==> config.mk <==
export PLATFORM = asap7
export DESIGN_NAME = immgen_pipe
export DESIGN_NICKNAME = d
export VERILOG_FILES = /design/src/rtl/immgen_pipe.sv
export SDC_FILE = /design/constraint.sdc
export NUM_CORES = 1
export LEC_CHECK = 0
export ABC_AREA = 1
export BUFFER_PORTS_ARGS = -buffer_cell BUFx4_ASAP7_75t_R
export CORE_MARGIN = 2
export CORE_UTILIZATION = 59
export CORNER = WC
export DETAILED_ROUTE_END_ITERATION = 12
export PLACE_DENSITY = 0.9
export SYNTH_ARGS = -nofsm -noshare
export SYNTH_HDL_FRONTEND = slang
export SYNTH_SLANG_ARGS = --single-unit
==> constraint.sdc <==
# times in ps, capacitances in fF
create_clock -name clk -period 1370 [get_ports clk]
set_input_delay 274 -clock clk [delete_from_list [all_inputs] [get_ports clk]]
set_output_delay 274 -clock clk [all_outputs]
set_load 10 [all_outputs]
==> src/rtl/immgen_pipe.sv <==
// Pipelined RISC-V immediate generator: decode -> output register + skid register.
// Optional macro IMMGEN_ZICSR_EN decodes CSR*I encodings as ZIMM (format code 7).
module immgen_pipe #(
    parameter int XLEN = 32
) (
    input  logic            clk,
    input  logic            rst_n,
    input  logic            flush,
    input  logic            inst_valid,
    output logic            inst_ready,
    input  logic [31:0]     inst,
    output logic            imm_valid,
    input  logic            imm_ready,
    output logic [XLEN-1:0] imm,
    output logic [2:0]      imm_fmt,
    output logic            illegal
);

    typedef enum logic [2:0] {
        FMT_NONE  = 3'd0,
        FMT_I     = 3'd1,
        FMT_S     = 3'd2,
        FMT_B     = 3'd3,
        FMT_U     = 3'd4,
        FMT_J     = 3'd5,
        FMT_SHAMT = 3'd6,
        FMT_ZIMM  = 3'd7
    } fmt_e;

    typedef struct packed {
        logic [XLEN-1:0] imm;
        fmt_e            fmt;
        logic            illegal;
    } dec_t;

    if (XLEN != 32 && XLEN != 64) begin : g_bad_xlen
        $error("immgen_pipe: XLEN must be 32 or 64");
    end

    function automatic logic [XLEN-1:0] sext32(input logic [31:0] v);
        return XLEN'($signed(v));
    endfunction

    dec_t w_dec;
    logic w_is_shamt;

    assign w_is_shamt = (inst[13:12] == 2'b01);  // funct3 001 (SLLI) or 101 (SRLI/SRAI)

    // NOTE: every always_comb output gets a default first so no path can infer a latch.
    always_comb begin
        w_dec = '{imm: '0, fmt: FMT_NONE, illegal: 1'b0};
        case (inst[6:0])
            7'b0000011, 7'b0001111, 7'b1100111: begin
                w_dec.fmt = FMT_I;
                w_dec.imm = sext32({{20{inst[31]}}, inst[31:20]});
            end
            7'b0010011: begin
                if (w_is_shamt) begin
                    w_dec.fmt = FMT_SHAMT;
                    if (XLEN == 64) begin
                        w_dec.imm = XLEN'(inst[25:20]);
                    end else begin
                        w_dec.imm     = XLEN'(inst[24:20]);
                        w_dec.illegal = inst[25];
                    end
                end else begin
                    w_dec.fmt = FMT_I;
                    w_dec.imm = sext32({{20{inst[31]}}, inst[31:20]});
                end
            end
            7'b0100011: begin
                w_dec.fmt = FMT_S;
                w_dec.imm = sext32({{20{inst[31]}}, inst[31:25], inst[11:7]});
            end
            7'b1100011: begin
                w_dec.fmt = FMT_B;
                w_dec.imm = sext32({{19{inst[31]}}, inst[31], inst[7], inst[30:25], inst[11:8], 1'b0});
            end
            7'b0110111, 7'b0010111: begin
                w_dec.fmt = FMT_U;
                w_dec.imm = sext32({inst[31:12], 12'b0});
            end
            7'b1101111: begin
                w_dec.fmt = FMT_J;
                w_dec.imm = sext32({{11{inst[31]}}, inst[31], inst[19:12], inst[20], inst[30:21], 1'b0});
            end
            7'b0110011: begin
                w_dec.fmt = FMT_NONE;
            end
            7'b1110011: begin
`ifdef IMMGEN_ZICSR_EN
                if (inst[14]) begin
                    w_dec.fmt = FMT_ZIMM;
                    w_dec.imm = XLEN'(inst[19:15]);
                end else begin
                    w_dec.fmt = FMT_I;
                    w_dec.imm = sext32({{20{inst[31]}}, inst[31:20]});
                end
`else
                w_dec.fmt = FMT_I;
                w_dec.imm = sext32({{20{inst[31]}}, inst[31:20]});
`endif
            end
            7'b0011011: begin
                if (XLEN == 64) begin
                    if (w_is_shamt) begin
                        w_dec.fmt     = FMT_SHAMT;
                        w_dec.imm     = XLEN'(inst[24:20]);
                        w_dec.illegal = inst[25];
                    end else begin
                        w_dec.fmt = FMT_I;
                        w_dec.imm = sext32({{20{inst[31]}}, inst[31:20]});
                    end
                end else begin
                    w_dec.illegal = 1'b1;
                end
            end
            7'b0111011: begin
                w_dec.illegal = (XLEN != 64);
            end
            default: begin
                w_dec.illegal = 1'b1;
            end
        endcase
    end

    dec_t r_out;
    dec_t r_skid;
    logic r_out_valid;
    logic r_skid_valid;
    logic w_accept;
    logic w_out_load;

    assign inst_ready = !r_skid_valid;
    assign w_accept   = inst_valid && inst_ready;
    assign w_out_load = !r_out_valid || imm_ready;

    // NOTE: sequential state uses non-blocking assignments so all registers update from pre-edge values.
    always_ff @(posedge clk or negedge rst_n) begin
        if (!rst_n) begin
            r_out        <= '{imm: '0, fmt: FMT_NONE, illegal: 1'b0};
            r_skid       <= '{imm: '0, fmt: FMT_NONE, illegal: 1'b0};
            r_out_valid  <= 1'b0;
            r_skid_valid <= 1'b0;
        end else if (flush) begin
            r_out_valid  <= 1'b0;
            r_skid_valid <= 1'b0;
        end else if (w_out_load) begin
            // The skid entry is always older than anything upstream, and no accept can
            // happen while it is occupied, so draining it first keeps FIFO order.
            if (r_skid_valid) begin
                r_out        <= r_skid;
                r_out_valid  <= 1'b1;
                r_skid_valid <= 1'b0;
            end else if (w_accept) begin
                r_out       <= w_dec;
                r_out_valid <= 1'b1;
            end else begin
                r_out_valid <= 1'b0;
            end
        end else if (w_accept) begin
            r_skid       <= w_dec;
            r_skid_valid <= 1'b1;
        end
    end

    assign imm_valid = r_out_valid;
    assign imm       = r_out.imm;
    assign imm_fmt   = r_out.fmt;
    assign illegal   = r_out.illegal;

endmodule

# After elaboration in Yosys (flattened, before gate mapping)
# Cells that the tools add are included.
# word_totals
reg_bits,74
input_bits,37
# classes
n_eq_ne,12
mux,14
bitwise,2
n_reduce_logical,12
# ops
op,n
case mux 32 bit (6 select lines),1
2-to-1 mux 36 bit,2
2-to-1 mux 35 bit,1
== test 7 bit (second input constant),4
== test 7 x 6 -> 1 bit (second input constant),3
case mux 3 bit (6 select lines),1
== test 7 x 5 -> 1 bit (second input constant),2
OR reduction 10 bit,1
2-to-1 mux 1 bit,8
== test 7 x 2 -> 1 bit (second input constant),1
== test 7 x 4 -> 1 bit (second input constant),1
AND reduction 3 bit,2
nonzero test 2 bit,2
OR reduction 4 bit,1
nonzero test 3 bit,1
== test 2 x 1 -> 1 bit (second input constant),1
logical NOT 1 bit,2
NOT 1 bit,2
case mux 1 bit (2 select lines),1
OR reduction 2 bit,1
logical AND 1 bit,1
logical OR 1 bit,1

# Logic depth before layout (Yosys ltp)
# Gate-level depths: netlist of the first run.
# logic_depth
word_depth,6
mapped_depth,10
mapped_depth_nobuf,10

# Worst setup path before layout of the first run
# No wires, ideal clock.
# synth_timing
path_type,input to register
startpoint,input inst[6]
endpoint,"register r_out, in the netlist imm[18]"
setup_slack_ps,721.7
t_arrival_ps,611.5
path_stages,9
path_buffers,2
required_ps,1333.2
cell_sequence,BUFx6f > NAND2x2 > OR2x2 > AOI21x1 > NOR2x2 > AOI21x1 > BUFx6f > NOR3x1 > OAI21x1
# synth_via
elab_chain_cells,5
word_cells_on_any_way,15
classes_between,eq/ne (10); mux (3); reduce/logical (2)
# synth_rtl
item,line_no,rtl
"start, declared",11,"input logic [31:0] inst,"
"== test 7 bit, or another cell as far along",52,case (inst[6:0])
OR reduction 4 bit (no line) / OR reduction 2 bit (equally long branches),--,
case mux 32 bit (6 select lines) *,52,
2-to-1 mux 36 bit *,155,end else if (w_accept) begin
2-to-1 mux 36 bit *,151,if (r_skid_valid) begin
"end signal, assigned",141,"r_out <= '{imm: '0, fmt: FMT_NONE, illegal: 1'b0};"
"end signal, assigned",152,r_out <= r_skid;
"end signal, assigned",156,r_out <= w_dec;
"end, declared",127,dec_t r_out;
# Mark *: on every way between the ends. The rest lies on a longest branch, timed or not. The select of a mux whose other input is x is not followed.
# A chain may end at the register's enable or synchronous reset.

# Final worst setup path of the first run
# layout_timing
startpoint,register r_skid_valid
endpoint,"register r_out, in the netlist imm_fmt[2]"
# layout_via
elab_chain_cells,4
word_cells_on_any_way,5
classes_between,mux (1); reduce/logical (4)
# layout_rtl
item,line_no,rtl
"start, declared",130,logic r_skid_valid;
"start signal, assigned",144,r_skid_valid <= 1'b0;
"start signal, assigned",147,r_skid_valid <= 1'b0;
"start signal, assigned",154,r_skid_valid <= 1'b0;
logical NOT 1 bit,134,assign inst_ready = !r_skid_valid;
logical AND 1 bit,135,assign w_accept = inst_valid && inst_ready;
nonzero test 2 bit (no line),--,
AND reduction 3 bit (no line),--,
# Several ways; a longest one is shown, not always the timed one.

==> out/summary.log, run 1 <==
qor: outcome.run_status complete, but fails checks
qor: outcome.failing_checks slew limit
qor: timing.max_fclk 1260 MHz
qor: worst_setup_path.regToRegStartpoint r_skid_valid
qor: worst_setup_path.worstRegToRegCells 7
qor: clocking.cts.repair_timing.setup_buffer_count 0
qor: worst_setup_path.worst_r2r_endpoint imm_fmt[2]
qor: detailed_routing.drc_markers 0
qor: layout.fraction_of_final_layout_cells_sized_beyond_drive_strength_1 0.202
qor: clocking.cts_tree built
qor: floorplanning.fp.dieArea 220 µm²
qor: timing.final.setup.worst_slack 577 ps
qor: clocking.htreeDepth 3
qor: clocking.tritoncts_num_sinks 74
qor: worst_setup_path.arrival 853 ps
qor: floorplanning.floorplan.die.height 14.8 µm
qor: clocking.post_cts_resize_count 0
qor: place.gpl.final_weighted_congestion 0.549
qor: hold_path.worstHoldStart r_skid[18]
qor: worst_setup_path.crit_required 1430 ps
qor: layout.fillerInstances 545
qor: hold_path.hp-class register to register
qor: clocking.cts_buffer_depth 2
qor: timing.setup_tns 0 ps
qor: detailed_routing.vias 4,889
qor: timing.final-max-slew-violation-count 25
qor: timing.worst_clock_skew 5.44 ps
qor: timing.slew_headroom -0.0172
qor: worst_setup_path.timing.critical_path.to_type register
qor: floorplanning.placeableCoreArea 113 µm²
qor: worst_setup_path.nature_of_the_critical_path_startpoint register
qor: synth.ys_seq_elements 74
qor: worst_setup_path.timing.critical_path.fanout_max 42
qor: synth.synth_top_cells_by_area DFFASRHQNx1_ASAP7_75t_R, OAI21x1_ASAP7_75t_R, AO21x1_ASAP7_75t_R
qor: detailed_routing.vias_per_cell 6.92
qor: worst_setup_path.timing.reg2reg.setup_slack 577 ps
qor: timing.grt_setup_unrepaired no
qor: clocking.number_of_buffers_inserted_by_hold_repair_at_cts 0
qor: place.post-place-cells 690
qor: synth.synth_area_per_cell 0.141 µm²
qor: timing.final_period_minus_worst_setup_slack 793 ps
qor: synth.syn-cell-area 69.3 µm²
qor: timing.final_hold_viol_count 0
qor: layout.final_nets 660
qor: synth.seq_area_frac_synth 0.405
qor: pwr.power.density 1530 mW/mm²
qor: hold_path.min_delay_worst_endpoint r_skid[18]
qor: pwr.power_leakage 889 nW
qor: synth.netlist.top_cell.by_area DFFASRHQNx1_ASAP7_75t_R
qor: place.dpl.hpwl 1.03 mm
qor: global_route.grt_usage 0.0773
qor: layout.utilization 0.725
qor: place.io_buffers 74
qor: clocking.cts_made_buffers 9
qor: clocking.clk_latency 92 ps
qor: synth.ys.warnings.count 1
qor: place.detailedPlace.worstSlack 565 ps
qor: timing.setup_viol 0
qor: global_route.overflow 0
qor: layout.final_design_area_no_fill 82.0 µm²
qor: floorplanning.pin_count 75
qor: timing.max_slew.worst_pin.slew 325 ps
qor: global_route.first_global_vias 4,586
qor: pwr.ir_worst_vdd 0.000860 V
qor: layout.area_growth_syn_to_layout 18.2%
qor: worst_setup_path.timing_worst_setup_path_type register to register
qor: layout.stdcell_count 706
qor: clocking.cts_root_buf BUFx4_ASAP7_75t_R
qor: hold_path.hold-path-cell-count 1
qor: synth.synth_largest_type_area_fraction 0.405
qor: floorplanning.floorplan.initialDensity 0.613
qor: flow_run.max-cap-violations 0
qor: global_route.grt_max_degree 73
qor: detailed_routing.total_wirelength 1.39 mm
qor: detailed_routing.detailedRoute.firstIterationViolations 124
qor: synth.netlist_instances 493
qor: floorplanning.rows 39
qor: timing.min_period_over_period 0.579
qor: clocking.clock_pin_slew_on_the_worst_setup_and_hold_paths 35 ps
qor: synth.synth_cell_type_count 24
qor: detailed_routing.antenna_left 0
qor: detailed_routing.drt_pass1_iterations 4
qor: global_route.grt_pass1_wl 2.28 mm
qor: layout.antenna-diode-count 0
qor: place.place_area 80.1 µm²
qor: floorplanning.width_of_the_die 14.8 µm
qor: detailed_routing.drt-wirelength-per-cell 1.97 µm
[cell type report]
cell class,instances,area [µm²],share of cell area
Clock buffer,16,1.92,0.0235
Timing Repair Buffer,81,8.11,0.0989
Sequential cell,74,28.1,0.342
Tie cell,74,3.24,0.0395
Tap cell,78,2.27,0.0277
Multi-Input combinational cell,326,35.8,0.437
Inverter,57,2.57,0.0313
[Yosys cell counts]
library cell,number
NOR2x2_ASAP7_75t_R,2
BUFx6f_ASAP7_75t_R,3
AO21x1_ASAP7_75t_R,83
TIEHIx1_ASAP7_75t_R,1
AO31x2_ASAP7_75t_R,10
BUFx3_ASAP7_75t_R,1
NAND2x1_ASAP7_75t_R,26
BUFx5_ASAP7_75t_R,2
NOR2x1_ASAP7_75t_R,42
NOR3x1_ASAP7_75t_R,24
BUFx2_ASAP7_75t_R,28
AND2x2_ASAP7_75t_R,5
AND3x1_ASAP7_75t_R,12
OAI21x1_ASAP7_75t_R,81
NAND3x1_ASAP7_75t_R,8
DFFASRHQNx1_ASAP7_75t_R,74
INVx1_ASAP7_75t_R,56
BUFx4_ASAP7_75t_R,1
AOI21x1_ASAP7_75t_R,21
OR2x2_ASAP7_75t_R,1
OA21x2_ASAP7_75t_R,5
NAND2x2_ASAP7_75t_R,4
AOI22x1_ASAP7_75t_R,2
INVx3_ASAP7_75t_R,1
[stage by stage]
step / power, mW / hold WS, ps
after floorplan: 0.0795 / 77.5
after global placement: 0.0890 / 80.4
after detailed placement: 0.0898 / 81.5
after CTS: 0.125 / 81.0
after global routing: 0.129 / 83.7
final: 0.125 / 80.2
[critical path, stage by stage, from the launching register on]
cell and delay, ps:
DFFASRHQNx1_ASAP7_75t_R 168, INVx3_ASAP7_75t_R 141, OA21x2_ASAP7_75t_R 153, AND2x2_ASAP7_75t_R 83
INVx2_ASAP7_75t_R 88, AO21x1_ASAP7_75t_R 53, AO21x1_ASAP7_75t_R 38, OAI21x1_ASAP7_75t_R 14
[where the power goes]
part	switching (mW)	internal, mW
sequential	0.00514	0.0454
combinational	0.0228	0.0146
clock	0.0165	0.0199
total	0.0444	0.0799
[layer usage]
metal,global-route usage,routed length (µm),vias to the layer above
M1,-,-,1833
M2,0.165,459,2653
M3,0.159,719,341
M4,0.0248,152,62
M5,0.0271,59,0
M6,0,0,0
M7,0,0,-
[state kept, by name (all words and copies together), names as in the netlist]
name / flops
r_skid: 36
imm: 32
imm_fmt: 3
illegal: 1
imm_valid: 1
r_skid_valid: 1
[cell usage in the layout, fill, tap and decap left out]
cell type	synthesis	routed
INVx3_ASAP7_75t_R	1	2
BUFx10_ASAP7_75t_R	0	3
AOI21x1_ASAP7_75t_R	21	21
OA21x2_ASAP7_75t_R	5	5
AND2x2_ASAP7_75t_R	5	5
AO31x2_ASAP7_75t_R	10	10
INVx1_ASAP7_75t_R	56	54
AND3x1_ASAP7_75t_R	12	12
NOR2x1_ASAP7_75t_R	42	42
AOI22x1_ASAP7_75t_R	2	2
BUFx2_ASAP7_75t_R	28	9
NOR2x2_ASAP7_75t_R	2	2
NAND3x1_ASAP7_75t_R	8	8
OAI21x1_ASAP7_75t_R	81	81
NOR3x1_ASAP7_75t_R	24	24
BUFx4_ASAP7_75t_R	1	83
BUFx8_ASAP7_75t_R	0	1
TIEHIx1_ASAP7_75t_R	1	74
INVx2_ASAP7_75t_R	0	1
BUFx5_ASAP7_75t_R	2	1
AO21x1_ASAP7_75t_R	83	83
NAND2x1_ASAP7_75t_R	26	26
OR2x2_ASAP7_75t_R	1	1
NAND2x2_ASAP7_75t_R	4	4
DFFASRHQNx1_ASAP7_75t_R	74	74
[how the worst max path moves through the flow]
| stage | start | endpoint | slack [ps] | depth (start not counted) |
|---|---|---|---|---|
| 6_report | r_skid_valid | imm_fmt[2] | 577 | 7 |
| 4_1_cts | r_skid_valid | imm_fmt[2] | 586 | 7 |
| 5_1_grt | r_skid_valid | imm_fmt[2] | 555 | 7 |
| 2_1_floorplan | inst[6] | imm[18] | 722 | 9 |
| 3_5_place_dp | inst[3] | imm[28] | 565 | 11 |
| 3_3_place_gp | inst[3] | imm[24] | 579 | 11 |
[cells by family after synthesis]
logic type,after synthesis,synth area share
other,1,0.000631
AOI/OAI and AO/OA,202,0.321
DFF,74,0.405
and+or+nand+nor,124,0.195
buffers and inverters,92,0.0782
Power figures use the tool's default switching activity.
==> inputs of run 2 (changes only) <==
==> config.mk (replaced) <==
export PLATFORM = asap7
export DESIGN_NAME = immgen_pipe
export DESIGN_NICKNAME = d
export VERILOG_FILES = /design/src/rtl/immgen_pipe.sv
export SDC_FILE = /design/constraint.sdc
export NUM_CORES = 1
export LEC_CHECK = 0
export ABC_AREA = 0
export BUFFER_PORTS_ARGS = -buffer_cell BUFx4_ASAP7_75t_R
export CORE_MARGIN = 2
export CORE_UTILIZATION = 58
export CORNER = WC
export DETAILED_ROUTE_END_ITERATION = 12
export PLACE_DENSITY = 0.89
export SYNTH_ARGS = -nofsm -noshare
export SYNTH_HDL_FRONTEND = slang
export SYNTH_SLANG_ARGS = --single-unit
==> constraint.sdc (replaced) <==
# times in ps, capacitances in fF
create_clock -name clk -period 810 [get_ports clk]
set_input_delay 162 -clock clk [delete_from_list [all_inputs] [get_ports clk]]
set_output_delay 162 -clock clk [all_outputs]
set_load 10 [all_outputs]
==> run 2 against run 1 <==
  * Critical endpoint is now inst_ready
  * Hold slack got worse by 0.49 ps
  * Flip-flop and latch count did not move
  * Setup slack got worse by 330 ps
  * The run now ends clean
  * Largest cell class is now flip-flops and latches
  * Sequential power rose by 110%
  * Clock power rose by 35%
  * Non-clock buffer count fell by 2
  * Core utilization fell by 3.6 points
  * Register-to-register slack got worse by 280 ps
  * First-iteration DRC count rose by 31%
  * Via count fell by 4.5%
  * Synthesized cell count fell by 4.9%
  * Critical path depth fell by 5
==> out/summary.log, run 2 <==
qor: layout.largest_register_ff_count 36
qor: pwr.report.power.total 0.248 mW
qor: timing.setup_tns 0 ps
qor: pwr.power_leakage 711 nW
qor: clocking.tritoncts_num_sinks 74
qor: detailed_routing.vias 4,668
qor: clocking.clock_pin_slew_on_the_worst_setup_and_hold_paths 51 ps
qor: clocking.cts_tree built
qor: floorplanning.rows 38
qor: synth.postSynth.asyncResetShare 1.00
qor: synth.netlist.top_cell.by_area DFFASRHQNx1_ASAP7_75t_R
qor: synth.synth_top_cells_by_area DFFASRHQNx1_ASAP7_75t_R, AO21x1_ASAP7_75t_R, OA21x2_ASAP7_75t_R
qor: worst_setup_path.timing_worst_setup_path_type register to output pin
qor: worst_setup_path.regToRegStartpoint r_skid_valid
qor: hold_path.hold-path-cell-count 2
qor: clocking.clk_latency 99 ps
qor: pwr.part_of_the_total_power_dissipated_in_the_clock_network 0.199
qor: place.place_area 72.2 µm²
qor: synth.syn-cell-area 64.1 µm²
qor: place.io_buffers 74
qor: layout.layout_common_cells DFFASRHQNx1_ASAP7_75t_R, TIEHIx1_ASAP7_75t_R, BUFx4_ASAP7_75t_R, INVx1_ASAP7_75t_R, AO21x1_ASAP7_75t_R
qor: hold_path.hp-class input pin to register
qor: detailed_routing.vias_per_cell 7.09
qor: floorplanning.pin_count 75
qor: synth.synth_cell_type_count 35
qor: global_route.first_global_vias 4,285
qor: timing.worst_clock_skew 8.70 ps
qor: layout.largest_register r_skid
qor: detailed_routing.m4RoutedLength 173 µm
qor: timing.max_slew.worst_pin.slew 277 ps
qor: worst_setup_path.crit_required 648 ps
qor: timing.final-max-slew-violation-count 0
qor: detailed_routing.m3_wirelength 665 µm
qor: clocking.number_of_buffers_inserted_by_hold_repair_at_cts 0
qor: detailed_routing.drc_markers 0
qor: clocking.cts_root_buf BUFx2_ASAP7_75t_R
qor: detailed_routing.drt-wirelength-per-cell 2.06 µm
qor: place.dpl.hpwl 968 µm
qor: pwr.ir_worst_vdd 0.00202 V
qor: layout.fraction_of_final_layout_cells_sized_beyond_drive_strength_1 0.363
qor: place.gpl.final_weighted_congestion 0.538
qor: global_route.grt_pass1_wl 2.15 mm
qor: synth.ys_seq_elements 74
qor: hold_path.worstHoldStart flush
qor: worst_setup_path.worst_r2r_endpoint imm[28]
qor: clocking.htreeDepth 3
qor: pwr.power.share.sequential 0.418
qor: worst_setup_path.timing.reg2reg.setup_slack 293 ps
qor: layout.final_nets 614
qor: synth.synth-main-ff-cell DFFASRHQNx1_ASAP7_75t_R
qor: detailed_routing.total_wirelength 1.35 mm
qor: layout.fillerInstances 573
qor: worst_setup_path.startpoint r_skid_valid
qor: detailed_routing.antenna_left 0
qor: clocking.cts_made_buffers 9
qor: worst_setup_path.timing.critical_path.fanout_max 28
qor: synth.synth.cells.most_frequent DFFASRHQNx1_ASAP7_75t_R, INVx1_ASAP7_75t_R, AO21x1_ASAP7_75t_R
qor: pwr.net-switching-power 0.0897 mW
qor: timing.slew_headroom 0.134
qor: clocking.post_cts_resize_count 0
qor: clocking.cts.repair_timing.setup_buffer_count 0
qor: clocking.cts_buffer_depth 2
qor: synth.netlist_instances 469
qor: synth.ys.warnings.count 1
qor: layout.antenna-diode-count 0
qor: pwr.internal_power 0.157 mW
qor: global_route.grt_max_degree 75
qor: timing.final_hold_viol_count 0
qor: pwr.power.switching_fraction 0.362
qor: synth.synth_largest_type_area_fraction 0.438
qor: pwr.power.share.combinational 0.384
qor: timing.grt_setup_unrepaired no
qor: pwr.power.density 3370 mW/mm²
qor: outcome.run_status finished clean
qor: synth.synth_area_per_cell 0.137 µm²
qor: worst_setup_path.worstRegToRegCells 5
qor: worst_setup_path.timing.critical_path.to_type output pin
qor: floorplanning.placeableCoreArea 107 µm²
qor: global_route.grt_usage 0.0781
qor: global_route.overflow 0
qor: layout.utilization 0.688
qor: floorplanning.fp.dieArea 211 µm²
qor: floorplanning.floorplan.initialDensity 0.600
qor: floorplanning.floorplan.die.height 14.5 µm
qor: layout.area_growth_syn_to_layout 14.8%
qor: timing.setup_viol 0
qor: timing.max_fclk 1770 MHz
qor: hold_path.min_delay_worst_endpoint imm_valid
qor: detailed_routing.detailedRoute.firstIterationViolations 162
qor: synth.seq_area_frac_synth 0.438
qor: floorplanning.width_of_the_die 14.5 µm
qor: timing.min_period_over_period 0.698
qor: flow_run.max-cap-violations 0
qor: detailed_routing.drt_pass1_iterations 4
qor: timing.final_period_minus_worst_setup_slack 565 ps
qor: worst_setup_path.nature_of_the_critical_path_startpoint register
qor: synth.synth.most_common_cell DFFASRHQNx1_ASAP7_75t_R
qor: timing.whs 79.7 ps
qor: detailed_routing.wl_m2 455 µm
qor: worst_setup_path.arrival 403 ps
qor: layout.final_design_area_no_fill 73.6 µm²
==> run 2: routing by layer <==
layer	vias to the layer above	part of all wire	track usage
M7	-	0	0
M5	0	0.044	0.0306
M2	2503	0.34	0.172
M6	0	0	0
M4	56	0.13	0.0237
M1	1705	-	-
M3	404	0.49	0.156
==> run 2: cell families (layout without fill, tap and decap cells) <==
| group | Yosys count | after routing | synth area share |
|---|---|---|---|
| AND/OR/NAND/NOR | 112 | 112 | 0.159 |
| AO/OA/AOI/OAI | 157 | 157 | 0.269 |
| flip-flops | 74 | 74 | 0.438 |
| XOR/XNOR | 2 | 2 | 0.00523 |
| other | 1 | 74 | 0.000682 |
| buffers and inverters | 123 | 163 | 0.129 |
==> run 2: area by class of cell <==
class	instances	area, µm²	share of cell area
flip-flops and latches	74	28.1	0.381
multi-input cells	271	27.7	0.377
repair buffers	79	7.93	0.108
tie cells	74	3.24	0.0440
inverters	68	3.00	0.0408
well taps	76	2.22	0.0301
clock buffers	15	1.36	0.0184
clock inverters	1	0.0729	0.000990
==> run 2: stage by stage <==
| step | setup slack [ps] | instances |
|---|---|---|
| floorplan | 286 | 542 |
| detailed placement | 228 | 642 |
| finish | 245 | 658 |
| global route | 224 | 658 |
| CTS | 243 | 658 |
| global placement | 238 | 642 |
==> run 2: worst max-delay path by stage <==
stage	to	slack [ps]	cells after the start
finish	inst_ready	245	2
global route	inst_ready	224	2
CTS	inst_ready	243	2
detailed placement	imm[24]	228	6
global placement	imm[11]	238	7
floorplan	imm_fmt[0]	286	8
==> run 2: critical path, stage by stage, from the launching register on <==
cell and delay [ps]:
DFFASRHQNx1_ASAP7_75t_R 108, BUFx2_ASAP7_75t_R 102, BUFx4_ASAP7_75t_R 93
==> run 2: power groups by stage <==
stage | clock network, mW | registers, mW | logic [mW]
6_report | 0.0492 | 0.104 | 0.0951
5_1_grt | 0.0522 | 0.104 | 0.0991
4_1_cts | 0.0494 | 0.104 | 0.0954
3_5_place_dp | 0 | 0.106 | 0.0952
3_3_place_gp | 0 | 0.105 | 0.0939
2_1_floorplan | 0 | 0.105 | 0.0802
